==> config.mk <==
export PLATFORM = ihp-sg13g2
export DESIGN_NAME = uart_tx
export DESIGN_NICKNAME = d
export VERILOG_FILES = /design/src/rtl/uart_pkg.sv /design/src/rtl/uart_baud_tick.sv /design/src/rtl/uart_tx.sv
export SDC_FILE = /design/constraint.sdc
export NUM_CORES = 1
export LEC_CHECK = 0
export ABC_AREA = 1
export BUFFER_PORTS_ARGS = -buffer_cell sg13g2_buf_2
export CAP_MARGIN = 40
export CORE_MARGIN = 20
export CORE_UTILIZATION = 45
export CTS_CLUSTER_DIAMETER = 150
export DETAILED_ROUTE_END_ITERATION = 16
export GPL_ROUTABILITY_DRIVEN = 0
export PLACE_DENSITY = 0.7
export SYNTH_ARGS = -nofsm -noshare
export SYNTH_HDL_FRONTEND = slang
export SYNTH_SLANG_ARGS = --single-unit
==> constraint.sdc <==
create_clock -name clk -period 1.2 [get_ports clk]
set_clock_uncertainty 0.15 [all_clocks]
set_input_delay 0.06 -clock clk [delete_from_list [all_inputs] [get_ports clk]]
set_output_delay 0.06 -clock clk [all_outputs]
set_load 0.005 [all_outputs]
==> src/rtl/uart_pkg.sv <==
// Shared UART definitions: FSM state encoding, 8N1 frame constants and the
// bit-period derivation. The receiver uses the same package.
package uart_pkg;

  typedef enum logic [1:0] {
    IDLE  = 2'd0,
    START = 2'd1,
    DATA  = 2'd2,
    STOP  = 2'd3
  } uart_state_t;

  localparam int DATA_BITS = 8;
  localparam int STOP_BITS = 1;

  // Bit counter covers whichever of the data or stop phase is longer.
  localparam int BIT_CNT_W = (DATA_BITS > STOP_BITS) ? $clog2(DATA_BITS) : $clog2(STOP_BITS + 1);

  function automatic int ticks_per_bit(input int clk_freq, input int baud_rate);
    return clk_freq / baud_rate;
  endfunction

endpackage

==> src/rtl/uart_baud_tick.sv <==
// Bit-period counter: pulses bit_done for one cycle on the last clock of each
// bit period. clear holds it at zero so a new frame starts on a full period.
module uart_baud_tick #(
  parameter int TICKS_PER_BIT = 104
) (
  input  logic clk,
  input  logic reset,
  input  logic clear,
  output logic bit_done
);

  localparam int CNT_W = (TICKS_PER_BIT > 1) ? $clog2(TICKS_PER_BIT) : 1;
  localparam logic [CNT_W-1:0] LAST_TICK = CNT_W'(TICKS_PER_BIT - 1);

  logic [CNT_W-1:0] tick_cnt;

  assign bit_done = !clear && (tick_cnt == LAST_TICK);

  // Wraps to zero on bit_done, so it never passes LAST_TICK inside a bit.
  always_ff @(posedge clk) begin
    if (reset || clear || bit_done) begin
      tick_cnt <= '0;
    end else begin
      tick_cnt <= tick_cnt + CNT_W'(1);
    end
  end

endmodule

==> src/rtl/uart_tx.sv <==
// 8N1 UART transmitter with a one-byte holding register ahead of the shift
// register, CTS flow control sampled only at frame start, registered tx/busy.
module uart_tx
  import uart_pkg::*;
#(
  parameter int BAUD_RATE = 115200,
  parameter int CLK_FREQ  = 12000000
) (
  input  logic                 clk,
  input  logic                 reset,
  input  logic [DATA_BITS-1:0] data_in,
  input  logic                 data_valid,
  output logic                 data_ready,
  input  logic                 cts,
  output logic                 tx,
  output logic                 busy
);

  localparam int TICKS_PER_BIT = ticks_per_bit(CLK_FREQ, BAUD_RATE);
  localparam logic [BIT_CNT_W-1:0] LAST_DATA_BIT = BIT_CNT_W'(DATA_BITS - 1);
  localparam logic [BIT_CNT_W-1:0] LAST_STOP_BIT = BIT_CNT_W'(STOP_BITS - 1);

  uart_state_t state_q;
  uart_state_t state_d;

  logic                 cts_meta;
  logic                 cts_s;
  logic                 hold_full;
  logic [DATA_BITS-1:0] hold_data;
  logic [DATA_BITS-1:0] shift_q;
  logic [BIT_CNT_W-1:0] bit_cnt;

  logic bit_done;
  logic tick_clear;
  logic accept;
  logic frame_ok;
  logic load_frame;
  logic shift_bit;
  logic bit_cnt_clear;
  logic bit_cnt_step;

  function automatic logic line_level(input uart_state_t st, input logic lsb);
    case (st)
      START:   line_level = 1'b0;
      DATA:    line_level = lsb;
      default: line_level = 1'b1;
    endcase
  endfunction

  assign data_ready = !hold_full;
  assign accept     = data_valid && data_ready;
  assign frame_ok   = hold_full && !cts_s;

  uart_baud_tick #(
    .TICKS_PER_BIT(TICKS_PER_BIT)
  ) u_baud_tick (
    .clk      (clk),
    .reset    (reset),
    .clear    (tick_clear),
    .bit_done (bit_done)
  );

  // cts is asynchronous to clk; resets to "not clear to send".
  always_ff @(posedge clk) begin
    if (reset) begin
      cts_meta <= 1'b1;
      cts_s    <= 1'b1;
    end else begin
      cts_meta <= cts;
      cts_s    <= cts_meta;
    end
  end

  always_ff @(posedge clk) begin
    if (reset) begin
      state_q <= IDLE;
    end else begin
      state_q <= state_d;
    end
  end

  always_comb begin
    state_d       = state_q;
    tick_clear    = 1'b0;
    load_frame    = 1'b0;
    shift_bit     = 1'b0;
    bit_cnt_clear = 1'b0;
    bit_cnt_step  = 1'b0;
    case (state_q)
      IDLE: begin
        tick_clear = 1'b1;
        if (frame_ok) begin
          state_d       = START;
          load_frame    = 1'b1;
          bit_cnt_clear = 1'b1;
        end
      end
      START: begin
        if (bit_done) begin
          state_d = DATA;
        end
      end
      DATA: begin
        if (bit_done) begin
          shift_bit = 1'b1;
          if (bit_cnt == LAST_DATA_BIT) begin
            state_d       = STOP;
            bit_cnt_clear = 1'b1;
          end else begin
            bit_cnt_step = 1'b1;
          end
        end
      end
      STOP: begin
        // Chain straight into the next frame when a byte is waiting.
        if (bit_done) begin
          if (bit_cnt != LAST_STOP_BIT) begin
            bit_cnt_step = 1'b1;
          end else if (frame_ok) begin
            state_d       = START;
            load_frame    = 1'b1;
            bit_cnt_clear = 1'b1;
          end else begin
            state_d       = IDLE;
            bit_cnt_clear = 1'b1;
          end
        end
      end
      default: begin
        state_d = IDLE;
      end
    endcase
  end

  always_ff @(posedge clk) begin
    if (reset) begin
      bit_cnt <= '0;
    end else if (bit_cnt_clear) begin
      bit_cnt <= '0;
    end else if (bit_cnt_step) begin
      bit_cnt <= bit_cnt + BIT_CNT_W'(1);
    end
  end

  // An accept and a transfer cannot coincide (ready means empty); accept wins regardless.
  always_ff @(posedge clk) begin
    if (reset) begin
      hold_full <= 1'b0;
    end else if (accept) begin
      hold_full <= 1'b1;
    end else if (load_frame) begin
      hold_full <= 1'b0;
    end
  end

  always_ff @(posedge clk) begin
    if (accept) begin
      hold_data <= data_in;
    end
    if (load_frame) begin
      shift_q <= hold_data;
    end else if (shift_bit) begin
      shift_q <= shift_q >> 1;
    end
  end

  // Line stage: tx and busy trail the FSM by one clock.
  always_ff @(posedge clk) begin
    if (reset) begin
      tx   <= 1'b1;
      busy <= 1'b0;
    end else begin
      tx   <= line_level(state_q, shift_q[0]);
      busy <= (state_q != IDLE);
    end
  end

endmodule

Word level (Yosys, flattened, before mapping)
Index checks and enable logic that the tools add are counted.
- add/subtract/negate cells: 2
- reduce and logical (&&, ||, !) cells: 15
- eq/ne operators: 11
- mux-type cells: 30
- operators by type and width (operator ; number):
    $mux W1 ; 17
    $mux W8 ; 2
    $mux W2 ; 6
    $pmux W2 S4 ; 1
    $add A7 B1 Y7 const B ; 1
    $eq A7 B7 Y1 const B ; 1
    $ne A2 B1 Y1 const B ; 3
    $ne A2 B2 Y1 const B ; 3
    $pmux W1 S2 ; 3
    $reduce_and A6 Y1 ; 1
    $reduce_bool A2 Y1 ; 3
    $eq A2 B2 Y1 const B ; 2
    $add A3 B1 Y3 const B ; 1
    $eq A3 B3 Y1 const B ; 1
    $logic_and A1 B1 Y1 ; 3
    $logic_not A1 Y1 ; 3
    $pmux W1 S3 ; 1
    $reduce_bool A3 Y1 ; 1
    $eq A2 B1 Y1 const B ; 1
    $logic_not A2 Y1 ; 1
    $logic_or A1 B1 Y1 ; 2
    $reduce_or A2 Y1 ; 1
- flip-flop bits (word level): 33
- output and inout bits: 3

Logic depth before layout (Yosys ltp)
Gate-level depths: netlist of the first run.
- word-level depth: 8
- gate-level depth with buffers: 10

By module
From an unflattened synthesis of the first run, not the netlist that was laid out.
- cells, all modules: 176
- area total of the unflattened synthesis: 2913.8 sq um
- by module, submodules not included (module ; cells an instance ; area each (sq um) ; sequential area each (sq um) ; instances):
    uart_tx ; 133 ; 2266.1 ; 1273.7 ; 1
    uart_baud_tick ; 43 ; 647.7 ; 342.9 ; 1

Least setup slack after synthesis of the first run
No wires, ideal clock.
- path kind: reg2reg
- start: register state_q[1]
- end: register shift_q[6]
- data required time: 0.933 ns
- path buffers: 1
- period minus slack after synthesis: 1.047 ns
- arrival time: 0.780 ns
- setup slack: 0.153 ns
- library setup time: 0.117 ns
- cell stages (with the launch flop): 10
- cells stage by stage: dfrbpq_1 -> inv_1 -> nor2_1 -> nand3_1 -> buf_2 -> inv_2 -> nand2_1 -> nand2_1 -> nand2_1 -> nand2_2
- cells in the longest elaborated chain, start to end: 7
- elaborated cells on any way between the ends: 12
- ends and longest elaborated chain (what ; line ; RTL):
    start: declaration ; uart_tx.sv:23 ; uart_state_t state_q;
    start signal: assignment ; uart_tx.sv:78 ; state_q <= state_d;
    $logic_not A2 Y1 ; uart_tx.sv:89 ; case (state_q)
    $mux W1 ; uart_tx.sv:89 ;
    $logic_not A1 Y1 ; uart_baud_tick.sv:17 ; assign bit_done = !clear && (tick_cnt == LAST_TICK);
    $logic_and A1 B1 Y1 ; uart_baud_tick.sv:17 ;
    $mux W1 (on tied branches) ; uart_tx.sv:116, uart_tx.sv:104 ;
    $pmux W1 S2 or $mux W1 (tied branches) ; uart_tx.sv:89 ;
    $mux W8 or $reduce_bool A2 Y1 (tied branches) ; -- ;
    end signal: assignment ; uart_tx.sv:161 ; shift_q <= hold_data;
    end signal: assignment ; uart_tx.sv:163 ; shift_q <= shift_q >> 1;
    end: declaration ; uart_tx.sv:30 ; logic [DATA_BITS-1:0] shift_q;
Parallel ways exist; a longest one is shown, timed or not.
A chain may end at the register's enable or synchronous reset.

Final worst setup path of the first run
- start: register bit_cnt[0]
- end: register shift_q[6]
- cells in the longest elaborated chain, start to end: 5
- elaborated cells on any way between the ends: 6
- ends and longest elaborated chain (what ; line ; RTL):
    start: declaration ; uart_tx.sv:31 ; logic [BIT_CNT_W-1:0] bit_cnt;
    start signal: assignment ; uart_tx.sv:141 ; bit_cnt <= bit_cnt + BIT_CNT_W'(1);
    $reduce_bool A3 Y1 * ; uart_tx.sv:117 ; if (bit_cnt != LAST_STOP_BIT) begin
    $mux W1 * ; uart_tx.sv:117 ;
    $mux W1 * ; uart_tx.sv:116 ; if (bit_done) begin
    $pmux W1 S2 * ; uart_tx.sv:89 ;
    $mux W8 or $reduce_bool A2 Y1 (tied branches) ; -- ;
Every way passes the cells marked *; elsewhere a longest branch is shown, timed or not.

==> results of run 1 <==
## registers in the layout (all words and copies together) (netlist names)
signal                cells
hold_full                 1
cts_s                     1
busy                      1
bit_cnt                   3
cts_meta                  1
tx                        1
state_q                   2
shift_q                   8
hold_data                 8
u_baud_tick.tick_cnt      7
## cells in the final DEF, fill, tap and decap left out, types with 3 or more instances in the layout
cell type,instances
a21oi_1,7
buf_1,15
buf_2,18
buf_4,9
dfrbpq_1,27
dfrbpq_2,6
dlygate4sd3_1,11
inv_1,21
inv_2,5
mux2_1,8
nand2_1,39
nand2_2,9
nand2b_1,3
nand3_1,10
nand4_1,3
nor2_1,14
nor2_2,7
nor2b_1,6
nor3_1,4
o21ai_1,3
tiehi,33
## cell usage after synthesis, drive strengths merged
master / n
nand2: 48
dfrbpq: 33
nor2: 21
inv: 20
nand3: 10
a21oi: 9
mux2: 8
nor2b: 8
nor3: 6
nand2b: 3
nand4: 3
o21ai: 3
buf: 2
xnor2: 2
tiehi: 1
## repair_timing
action | 4_1_cts | 5_1_grt
setup buffers | 2 | 11
setup endpoints to repair | 4 | 15
hold buffers | 11 | 0
pin swaps | 1 | 3
resized for setup | 0 | 15
hold endpoints to repair | 16 | 0
## worst max-delay path by stage
stage / start / end / slack [ps] / depth (start not counted)
6_report: bit_cnt[0]$_SDFFE_PP0P_ / shift_q[6]$_DFFE_PP_ / 40 / 9
5_1_grt: u_baud_tick.tick_cnt[1]$_SDFF_PP0_ / shift_q[6]$_DFFE_PP_ / -40 / 10
4_1_cts: u_baud_tick.tick_cnt[0]$_SDFF_PP0_ / shift_q[3]$_DFFE_PP_ / 2 / 9
3_5_place_dp: u_baud_tick.tick_cnt[0]$_SDFF_PP0_ / shift_q[3]$_DFFE_PP_ / 8 / 9
3_3_place_gp: u_baud_tick.tick_cnt[0]$_SDFF_PP0_ / shift_q[0]$_DFFE_PP_ / 20 / 9
2_1_floorplan: state_q[1]$_SDFFE_PP0P_ / shift_q[6]$_DFFE_PP_ / 150 / 9
## metal layers
metal   GRT usage (%)  part of all wire, %  vias up
Metal1              -                    -      730
Metal2           12.8                   58      514
Metal3           6.91                   41        7
Metal4              0                  1.2        0
Metal5              0                    0        -
## through the flow
| stage | cells | cell area (um^2) |
|---|---|---|
| after floorplan | 209 | 3120 |
| after global placement | 227 | 3270 |
| after detailed placement | 227 | 3270 |
| after CTS | 256 | 3640 |
| after global routing | 267 | 3760 |
| final | 267 | 3760 |
## cells by family (layout without fill, tap and decap cells)
kind of cell / after synthesis / in the layout / synth area share (%)
simple gates: 99 / 99 / 29.1
flops: 33 / 33 / 56.0
buf+inv: 22 / 80 / 4.78
compound gates: 12 / 12 / 3.77
mux: 8 / 8 / 5.03
xor+xnor: 2 / 2 / 1.01
other cells: 1 / 33 / 0.252
## power groups by stage
stage                     logic, mW  registers, mW  clock network, mW
after detailed placement      0.284           1.83                  0
after CTS                     0.311           1.81              0.591
after global placement        0.282           1.83                  0
final                         0.328           1.82              0.571
after global routing          0.367           1.83              0.634
after floorplan               0.216           1.81                  0
## layout make-up
type / count / area share, %
repair buffers: 44 / 12.0
multi-input cells: 121 / 30.6
inverters: 20 / 3.28
flip-flops and latches: 33 / 43.2
clock buffers: 9 / 3.47
tie cells: 33 / 6.36
clock inverters: 7 / 1.01
## worst reg2reg max path, stage by stage, from the launching register on
cell and delay [ps]:
dfrbpq_1 200, inv_1 70, nand3_1 130, nor2_1 110, nand2_2 80, nand2_2 80, buf_1 80, nand2b_1 70
nand2_2 50, nand2_2 40
==> results by group, run 1 <==
Clocking
  – Deepest clock path buffer count: 2
  – CTS tree: built
  – Num CTS Buffers: 9
  – Clk slew on worst S/H paths: 40 ps
  – CTS root buf: buf_4
  – Max H-tree Level: 3
  – Clk sink count: 33
  – Worst-skew pair later-pin latency: 220 ps

Place
  – Place WS: 7.87 ps
  – Buffers on Ports: 14
  – DP HPWL: 3150 um

Power and ir drop
  – Combinational power share: 12.1%
  – Pwr Total: 2.72 mW
  – Switching share of power: 18.7%
  – Power Internal: roughly 2.2 mW
  – Clock power share: 21.0%
  – Sequential Power Share: 66.9%
  – Net Sw Power: 509 uW
  – PD cells: around 720 nW/um^2
  – Worst ir drop on vdd: 0.00740 V
  – Static leakage: roughly 160 nW

Setup path
  – CP Data Arrival Time: between 1000 and 1500 ps
  – CP endpoint kind: flip-flop
  – R2R cell count: 9
  – Flop2flop setup slack: 40 ps
  – Crit path largest cell delay: 200 ps
  – Crit Path Max Fanout: 5
  – CP top delay family: simple AND/OR/NAND/NOR gates
  – Critical Path, Cell by Cell: inv_1, nand3_1, nor2_1, nand2_2, nand2_2, buf_1, nand2b_1, nand2_2, nand2_2
  – Worst R2R End: shift_q[6]$_DFFE_PP_
  – WP data required: 1170 ps
  – R2R Path Start: bit_cnt[0]$_SDFFE_PP0P_
  – WP buf/inv: 2
  – Most frequent CP cell: nand2_2
  – WS Path Type: flip-flop to flip-flop
  – CP max stage cell: dfrbpq_1
  – Critical Path Start Type: flip-flop

GRT
  – Largest net degree at the start of global routing: 9
  – Gr usage total: under 10%
  – Overflow after GRT: 0
  – First-pass GRT wire length: 7230 um
  – Initial antenna violation count: 0
  – Vias in the first global route: between 1,000 and 1,500

Synthesis
  – Post-Syn Area: 2880 um^2
  – Yosys reg bits: 33
  – Dominant cell type by area after synthesis: dfrbpq_1
  – Synth warn: 1
  – Share of the synthesized area in the top cell type: 56.0%
  – Unique masters post-synth: 22
  – Avg Inst Size Synth: 16.3 um^2
  – Post-Syn Instances: approximately 180
  – Sequential share of the synthesized area: 56.0%
  – Synth area leaders: dfrbpq_1 56%, nand2_1 10%, mux2_1 5.0%

Timing
  – Relative slew slack: about nine tenths
  – Setup ws final: 37.4 ps
  – Worst Tran Pin Value: 201 ps
  – Final Setup Violations: 0
  – Post-layout min period: 1160 ps
  – Fin crit share: 96.9%
  – Min Hold Slack: 121 ps
  – Max-fanout violation count: 0
  – Setup TNS: 0 ps
  – RSZ-0062 raised after global routing: true
  – Final Hold Viols: 0
  – Max-slew violation count: 0
  – Max Freq: 860 MHz

Drt
  – Average wire per standard cell: 16.6 um
  – Metal4 wire len: 52 um
  – First-pass DRT Iterations: 4
  – DRT iter0 DRCs: 58
  – Via density: approximately 4.7
  – Vias: 1,251
  – DRT Metal2 WL: 2570 um
  – WL Metal3: 1820 um
  – Post-route DRC: 0
  – Post-route antenna net violation count: 0
  – Detailed Route WL: about 4400 um

Die
  – Die Ht: 120 um
  – I/O pins: 15
  – Die area: about 14,000 um^2
  – N_taps: 0
  – Initial Util: between 40% and 50%
  – Die X: 120 um
  – Core ar.: 6020 um^2
  – Cell Rows: 20

Final layout
  – Reg area: about 1600 um^2
  – Synth-to-layout area growth: 30.4%
  – Fillers: approximately 320
  – Nets: about 270
  – N_diodes: 0
  – Share of cells above drive strength 1: about 23%
  – Final core occ: 62.5%
  – Area of the multi-input gates: ~1200 um^2

Hold path
  – Hold Crit Depth: 1
  – Hold Path Origin: cts_meta$_SDFF_PP1_
  – Hold Path Sink: cts_s$_SDFF_PP1_
  – Worst Hold Class: flip-flop to flip-flop

Run status
  – Status: finished clean

Run
  – Max-cap viol count: 0
(Power assumes the default switching activity.)
==> run 2: changes to the inputs <==
--- a/config.mk
+++ b/config.mk
@@ -8,7 +8,7 @@
 export ABC_AREA = 1
 export BUFFER_PORTS_ARGS = -buffer_cell sg13g2_buf_2
 export CAP_MARGIN = 40
-export CORE_MARGIN = 20
+export CORE_MARGIN = 25
 export CORE_UTILIZATION = 45
 export CTS_CLUSTER_DIAMETER = 150
 export DETAILED_ROUTE_END_ITERATION = 16
==> run 2 against run 1 <==
Combinational power fell by 2%; sequential cell count is the same; largest power group unchanged; critical endpoint is now shift_q[5]$_DFFE_PP_; worst setup slack gained 24 ps; largest cell class unchanged.
==> results by group, run 2 (synthesis gave the netlist of run 1 again) <==
Final layout
  – Top Registers: hold_data: 8 flops, shift_q: 8 flops, u_baud_tick.tick_cnt: 7 flops
  – Synth-to-layout area growth: 28.6%
  – Nets: 268 (-2.2%)
  – N_diodes: 0 (unchanged)
  – Share of cells above drive strength 1: 22.6% (-0.24 points)
  – Commonest cells after routing, fill and taps aside: 40 x nand2_1, 33 x tiehi, 26 x dfrbpq_1
  – Final core occ: 62.0% (-0.50 points)
  – Most common cell after layout, fill and taps aside: nand2_1

GRT
  – Gr usage total: 3.81% (-0.93 points)
  – Metal3 Use GR: 5.38% (-1.5 points)
  – Initial antenna violation count: 0 (unchanged)
  – Overflow after GRT: 0 (unchanged)
  – Vias in the first global route: 1,215 (-3.9%)
  – First-pass GRT wire length: 7010 um (-3.0%)
  – Busiest grt layer: Metal2
  – Largest net degree at the start of global routing: 9 (unchanged)
  – GR Util Metal2: 10.4% (-2.4 points)
  – Global Route Metal4 Usage: 0% (unchanged)

Setup path
  – Crit Path Max Fanout: 8 (+3)
  – CP max stage cell: dfrbpq_2
  – R2R Path Start: u_baud_tick.tick_cnt[1]$_SDFF_PP0_
  – Most frequent CP cell: nand2_2
  – WP buf/inv: 1 (-1)
  – Flop2flop setup slack: 60 ps (+20 ps)
  – CP endpoint kind: flip-flop
  – Crit path from: u_baud_tick.tick_cnt[1]$_SDFF_PP0_
  – Cell depth of the worst setup path: 9 (unchanged)
  – Critical Path, Cell by Cell: nand2_2, nor2b_2, nand2_2, nor2b_2, nand2_2, nand2_2, buf_2, a21oi_1, nand2_1
  – Crit path capture: shift_q[5]$_DFFE_PP_
  – Critical Path Start Type: flip-flop
  – WP data required: 1160 ps (about the same)
  – CP top delay family: simple AND/OR/NAND/NOR gates
  – Worst R2R End: shift_q[5]$_DFFE_PP_
  – CP Data Arrival Time: 1100 ps (-30 ps)
  – R2R cell count: 9 (unchanged)
  – WS Path Type: flip-flop to flip-flop
  – Crit path largest cell delay: 200 ps (about the same)

Power and ir drop
  – Power Internal: 2.20 mW (-0.24%)
  – Combinational power share: 11.9% (-0.2 points)
  – Switching share of power: 18.2% (-0.53 points)
  – Net Sw Power: 490 uW (-3.7%)
  – Worst ir drop on vdd: 0.00846 V (+14%)
  – Clock power share: 20.6% (-0.4 points)
  – Sequential Power Share: 67.5% (+0.6 points)
  – Pwr Total: 2.69 mW (-0.89%)
  – Static leakage: 160 nW (+1.7%)
  – PD cells: 725 nW/um^2 (+0.52%)

Timing
  – Fin crit share: 94.9% (-2.0 points)
  – Final Setup Violations: 0 (unchanged)
  – Post-layout min period: 1140 ps (-24.4 ps)
  – Max-slew violation count: 0 (unchanged)
  – Relative slew slack: 91.6% (-0.42 points)
  – RSZ-0062 raised after global routing: true
  – Max Freq: 879 MHz (+2.1%)
  – Worst Tran Pin Value: 212 ps (+10.6 ps)
  – Max-fanout violation count: 0 (unchanged)
  – Final Hold Viols: 0 (unchanged)

Clocking
  – CTS tree: built
  – Deepest clock path buffer count: 2 (unchanged)
  – Clk sink count: 33 (unchanged)
  – Worst-skew pair later-pin latency: 230 ps (about the same)
  – Max H-tree Level: 3 (unchanged)
  – Num CTS Buffers: 9 (unchanged)
  – Clk slew on worst S/H paths: 40 ps (about the same)
  – CTS root buf: buf_4

Drt
  – Post-route DRC: 0 (unchanged)
  – Post-route antenna net violation count: 0 (unchanged)
  – Via density: 4.74 (+1.1%)
  – First-pass DRT Iterations: 4 (unchanged)
  – Detailed Route WL: 4330 um (-2.4%)
  – Average wire per standard cell: 16.6 um (-0.19%)
  – DRT iter0 DRCs: 62 (+6.9%)
  – Vias: 1,236 (-1.2%)

Die
  – Initial Util: 48.2% (+0.29 points)
  – Die area: 16,900 um^2 (+17%)
  – Die Ht: 130 um (+8.3%)
  – I/O pins: 15 (unchanged)
  – Cell Rows: 20 (unchanged)
  – Core ar.: 5990 um^2 (-0.60%)
  – N_taps: 0 (unchanged)
  – Die X: 130 um (+8.3%)

Hold path
  – Worst Hold Class: flip-flop to flip-flop

Place
  – DP HPWL: 3230 um (+2.8%)
  – Buffers on Ports: 14 (unchanged)

Run
  – Max-cap viol count: 0 (unchanged)

Run status
  – Status: finished clean
## run 2: cell count changes in the layout (fill, tap and decap cells not counted), moves of 2 or more
cell / previous run / this run
a21oi_2: 2 / 0
buf_1: 15 / 10
nor2_1: 14 / 12
nor2_2: 7 / 9
a21oi_1: 7 / 9
## run 2: worst min-delay path by stage
stage	depth (start not counted)	start	slack (ps)	to
floorplan	1	reset	-40	hold_full$_SDFFE_PP0P_
finish	1	u_baud_tick.tick_cnt[0]$_SDFF_PP0_	120	u_baud_tick.tick_cnt[0]$_SDFF_PP0_
global route	1	cts_meta$_SDFF_PP1_	140	cts_s$_SDFF_PP1_
detailed placement	2	reset	70	hold_full$_SDFFE_PP0P_
CTS	1	cts_meta$_SDFF_PP1_	130	cts_s$_SDFF_PP1_
global placement	2	reset	70	state_q[1]$_SDFFE_PP0P_
## run 2: per-layer routing
| metal | up-vias | share of wire (%) | wire (um) |
|---|---|---|---|
| Metal1 | 717 | - | - |
| Metal2 | 499 | 57 | 2480 |
| Metal3 | 20 | 41 | 1760 |
| Metal4 | 0 | 2.1 | 90 |
| Metal5 | - | 0 | 0 |
## run 2: final cells by class
cell class                      instances  area (um^2)
Timing Repair Buffer                   38          406
Clock buffer                            9          131
Clock inverter                          7         38.1
Multi-Input combinational cell        121         1140
Inverter                               20          122
Fill cell                             324         2280
Tie cell                               33          240
Sequential cell                        33         1630
## run 2: what timing repair did
action / CTS / global route
endpoints found under the hold margin: 16 / 0
hold buffers: 11 / 0
gates resized for setup: 0 / 15
setup buffers: 0 / 8
setup endpoints to repair: 0 / 15
## run 2: worst reg2reg max path: cells and delay by family (launching register included)
kind | cells | stage delay [ps]
AND/OR/NAND/NOR | 7 | 500
flip-flops | 1 | 200
buffers and inverters | 1 | 110
AO/OA/AOI/OAI | 1 | 60
## run 2: per-stage QoR
step	hold WS, ps	setup slack [ps]	setup TNS (ps)	cells	cell area [um^2]
3_5_place_dp	72.3	18.9	0	226	3270
3_3_place_gp	68.4	46.7	0	226	3270
6_report	121	61.8	0	261	3710
4_1_cts	126	8.17	0	253	3610
5_1_grt	137	-7.71	-13.2	261	3710
2_1_floorplan	-37.3	153	0	209	3120
## run 2: power by group through the flow
stage	clock, mW	combinational [mW]	sequential (mW)
CTS	0.574	0.316	1.81
global route	0.629	0.359	1.83
detailed placement	0	0.293	1.83
finish	0.555	0.320	1.82
floorplan	0	0.216	1.81
global placement	0	0.284	1.82
==> run 3: changes to the inputs <==
==> constraint.sdc (replaced) <==
create_clock -name clk -period 1.4 [get_ports clk]
set_clock_uncertainty 0.15 [all_clocks]
set_input_delay 0.07 -clock clk [delete_from_list [all_inputs] [get_ports clk]]
set_output_delay 0.07 -clock clk [all_outputs]
set_load 0.005 [all_outputs]
==> run 3 against run 2 <==
Maximum frequency fell by 9.3%; first-iteration DRC count fell by 39%; non-clock buffer count fell by 10; critical path depth increased by 1; die area did not move; utilization is 1.9 points lower; final cell count shrank 3.8%; wire length shrank 7.0%; sequential power shrank 15%; via count fell by 4.7%; critical path type unchanged; highest routed layer unchanged.
==> results by group, run 3 (synthesis gave the netlist of run 1 again) <==
Timing
  – Max-slew violation count: 0 (unchanged)
  – Fin crit share: 89.6% (-5.2 points)
  – Setup TNS: 0 ps (unchanged)
  – Post-layout min period: 1250 ps (+117 ps)
  – Final Hold Viols: 0 (unchanged)
  – Max-fanout violation count: 0 (unchanged)
  – Final Setup Violations: 0 (unchanged)
  – Relative slew slack: 90.6% (-0.96 points)
  – Max Freq: 797 MHz (-9.3%)
  – RSZ-0062 raised after global routing: false
  – Worst Tran Pin Value: 236 ps (+24.2 ps)

Setup path
  – Cell depth of the worst setup path: 10 (+1)
  – R2R Path Start: u_baud_tick.tick_cnt[0]$_SDFF_PP0_
  – Crit Path Max Fanout: 6 (-2)
  – Critical Path Start Type: flip-flop
  – Crit path largest cell delay: 210 ps (about the same)
  – CP top delay family: simple AND/OR/NAND/NOR gates
  – Crit path from: u_baud_tick.tick_cnt[0]$_SDFF_PP0_
  – WS Path Type: flip-flop to flip-flop
  – WP buf/inv: 1 (unchanged)
  – Critical Path, Cell by Cell: nand2_2, nor2b_2, nand2_2, nor2b_2, nand2_2, nand2_2, buf_1, nand2b_1, nand2_1, nand2_2
  – Flop2flop setup slack: 150 ps (+80 ps)
  – Worst R2R End: shift_q[6]$_DFFE_PP_
  – Most frequent CP cell: nand2_2
  – CP Data Arrival Time: 1220 ps (+120 ps)
  – CP max stage cell: dfrbpq_1
  – WP data required: 1360 ps (+200 ps)
  – CP endpoint kind: flip-flop
  – R2R cell count: 10 (+1)
  – Crit path capture: shift_q[6]$_DFFE_PP_

Power and ir drop
  – Static leakage: 165 nW (+2.8%)
  – Worst ir drop on vdd: 0.00552 V (-35%)
  – Pwr Total: 2.29 mW (-15%)
  – PD cells: 636 nW/um^2 (-12%)

Drt
  – First-pass DRT Iterations: 4 (unchanged)
  – Via density: 4.69 (-0.90%)
  – Vias: 1,178 (-4.7%)
  – Metal4 wire len: 42 um (-53%)
  – Average wire per standard cell: 16.1 um (-3.3%)
  – WL Metal3: 1710 um (-3.1%)
  – DRT Metal2 WL: 2280 um (-8.1%)
  – DRT iter0 DRCs: 38 (-39%)
  – Post-route DRC: 0 (unchanged)
  – Detailed Route WL: 4030 um (-7.0%)
  – Post-route antenna net violation count: 0 (unchanged)

GRT
  – First-pass GRT wire length: 7010 um (about the same)
  – Overflow after GRT: 0 (unchanged)
  – Initial antenna violation count: 0 (unchanged)
  – Largest net degree at the start of global routing: 9 (unchanged)
  – Gr usage total: 3.72% (-0.087 points)
  – Vias in the first global route: 1,240 (+2.1%)

Final layout
  – Most common cell after layout, fill and taps aside: nand2_1
  – Share of cells above drive strength 1: 17.1% (-5.5 points)
  – N_diodes: 0 (unchanged)
  – Nets: 258 (-3.7%)
  – Top Registers: hold_data: 8 flops, shift_q: 8 flops, u_baud_tick.tick_cnt: 7 flops
  – Synth-to-layout area growth: 24.7%
  – Commonest cells after routing, fill and taps aside: 41 x nand2_1, 33 x dfrbpq_1, 33 x tiehi

Run status
  – Status: finished clean

Run
  – Max-cap viol count: 0 (unchanged)

Clocking
  – Deepest clock path buffer count: 2 (unchanged)
  – Max H-tree Level: 3 (unchanged)
  – CTS root buf: buf_4
  – Num CTS Buffers: 9 (unchanged)
  – Clk slew on worst S/H paths: 40 ps (about the same)
  – Worst-skew pair later-pin latency: 220 ps (about the same)
  – CTS tree: built
  – Clk sink count: 33 (unchanged)
  – Setup bufs post-CTS: 0 (unchanged)

Place
  – Buffers on Ports: 14 (unchanged)
  – DP HPWL: 3130 um (-3.2%)

Hold path
  – Worst Hold Class: flip-flop to flip-flop

Die
  – I/O pins: 15 (unchanged)
  – Die X: 130 um (unchanged)
  – Die area: 16,900 um^2 (unchanged)
  – Die Ht: 130 um (unchanged)
  – Cell Rows: 20 (unchanged)
  – Core ar.: 5990 um^2 (unchanged)
  – N_taps: 0 (unchanged)
  – Initial Util: 48.2% (unchanged)
## run 3: changes by cell type in the layout (fill, tap and decap cells not counted), sizes merged
cell and delta:
buf -10
## run 3: cell type report
class | count | area [um^2]
Sequential cell | 33 | 1620
Clock inverter | 7 | 38.1
Inverter | 20 | 122
Multi-Input combinational cell | 121 | 1120
Clock buffer | 9 | 131
Tie cell | 33 | 240
Timing Repair Buffer | 28 | 328
Fill cell | 332 | 2390
## run 3: worst min path at each step
stage                             start                      end  slack (ps)  cells past startpoint
floorplan                         reset   hold_full$_SDFFE_PP0P_         -30                      1
global placement                  reset  state_q[0]$_SDFFE_PP0P_          70                      2
detailed placement                reset   hold_full$_SDFFE_PP0P_          70                      2
CTS                 cts_meta$_SDFF_PP1_         cts_s$_SDFF_PP1_         130                      1
global route        cts_meta$_SDFF_PP1_         cts_s$_SDFF_PP1_         140                      1
finish              cts_meta$_SDFF_PP1_         cts_s$_SDFF_PP1_         120                      1
## run 3: through the flow
stage | utilization (%) | worst slack, ps | hold WS (ps) | area, um^2 | std cells
2_1_floorplan | - | 353 | -27.3 | 3120 | 209
3_3_place_gp | 54.3 | 201 | 73.6 | 3250 | 224
3_5_place_dp | 54.3 | 155 | 74.3 | 3250 | 224
4_1_cts | 60.1 | 142 | 126 | 3600 | 251
5_1_grt | 60.1 | 22.6 | 139 | 3600 | 251
6_report | 60.1 | 145 | 123 | 3600 | 251
## run 3: repair_timing
action                    in CTS  in global routing
hold buffers                  11                  0
resized for setup              0                  0
hold endpoints to repair      16                  0
## run 3: where the power goes
part | switching [mW] | total (mW) | internal [mW]
logic | 0.126 | 0.262 | 0.136
clock network | 0.229 | 0.479 | 0.250
registers | 0.0565 | 1.55 | 1.49
## run 3: metal layers
layer   track usage [%]  up-vias  share of wire, %
Metal1                -      699                 -
Metal3             5.47       14                42
Metal4                0        0               1.0
Metal2             9.95      465                57
Metal5                0        -                 0
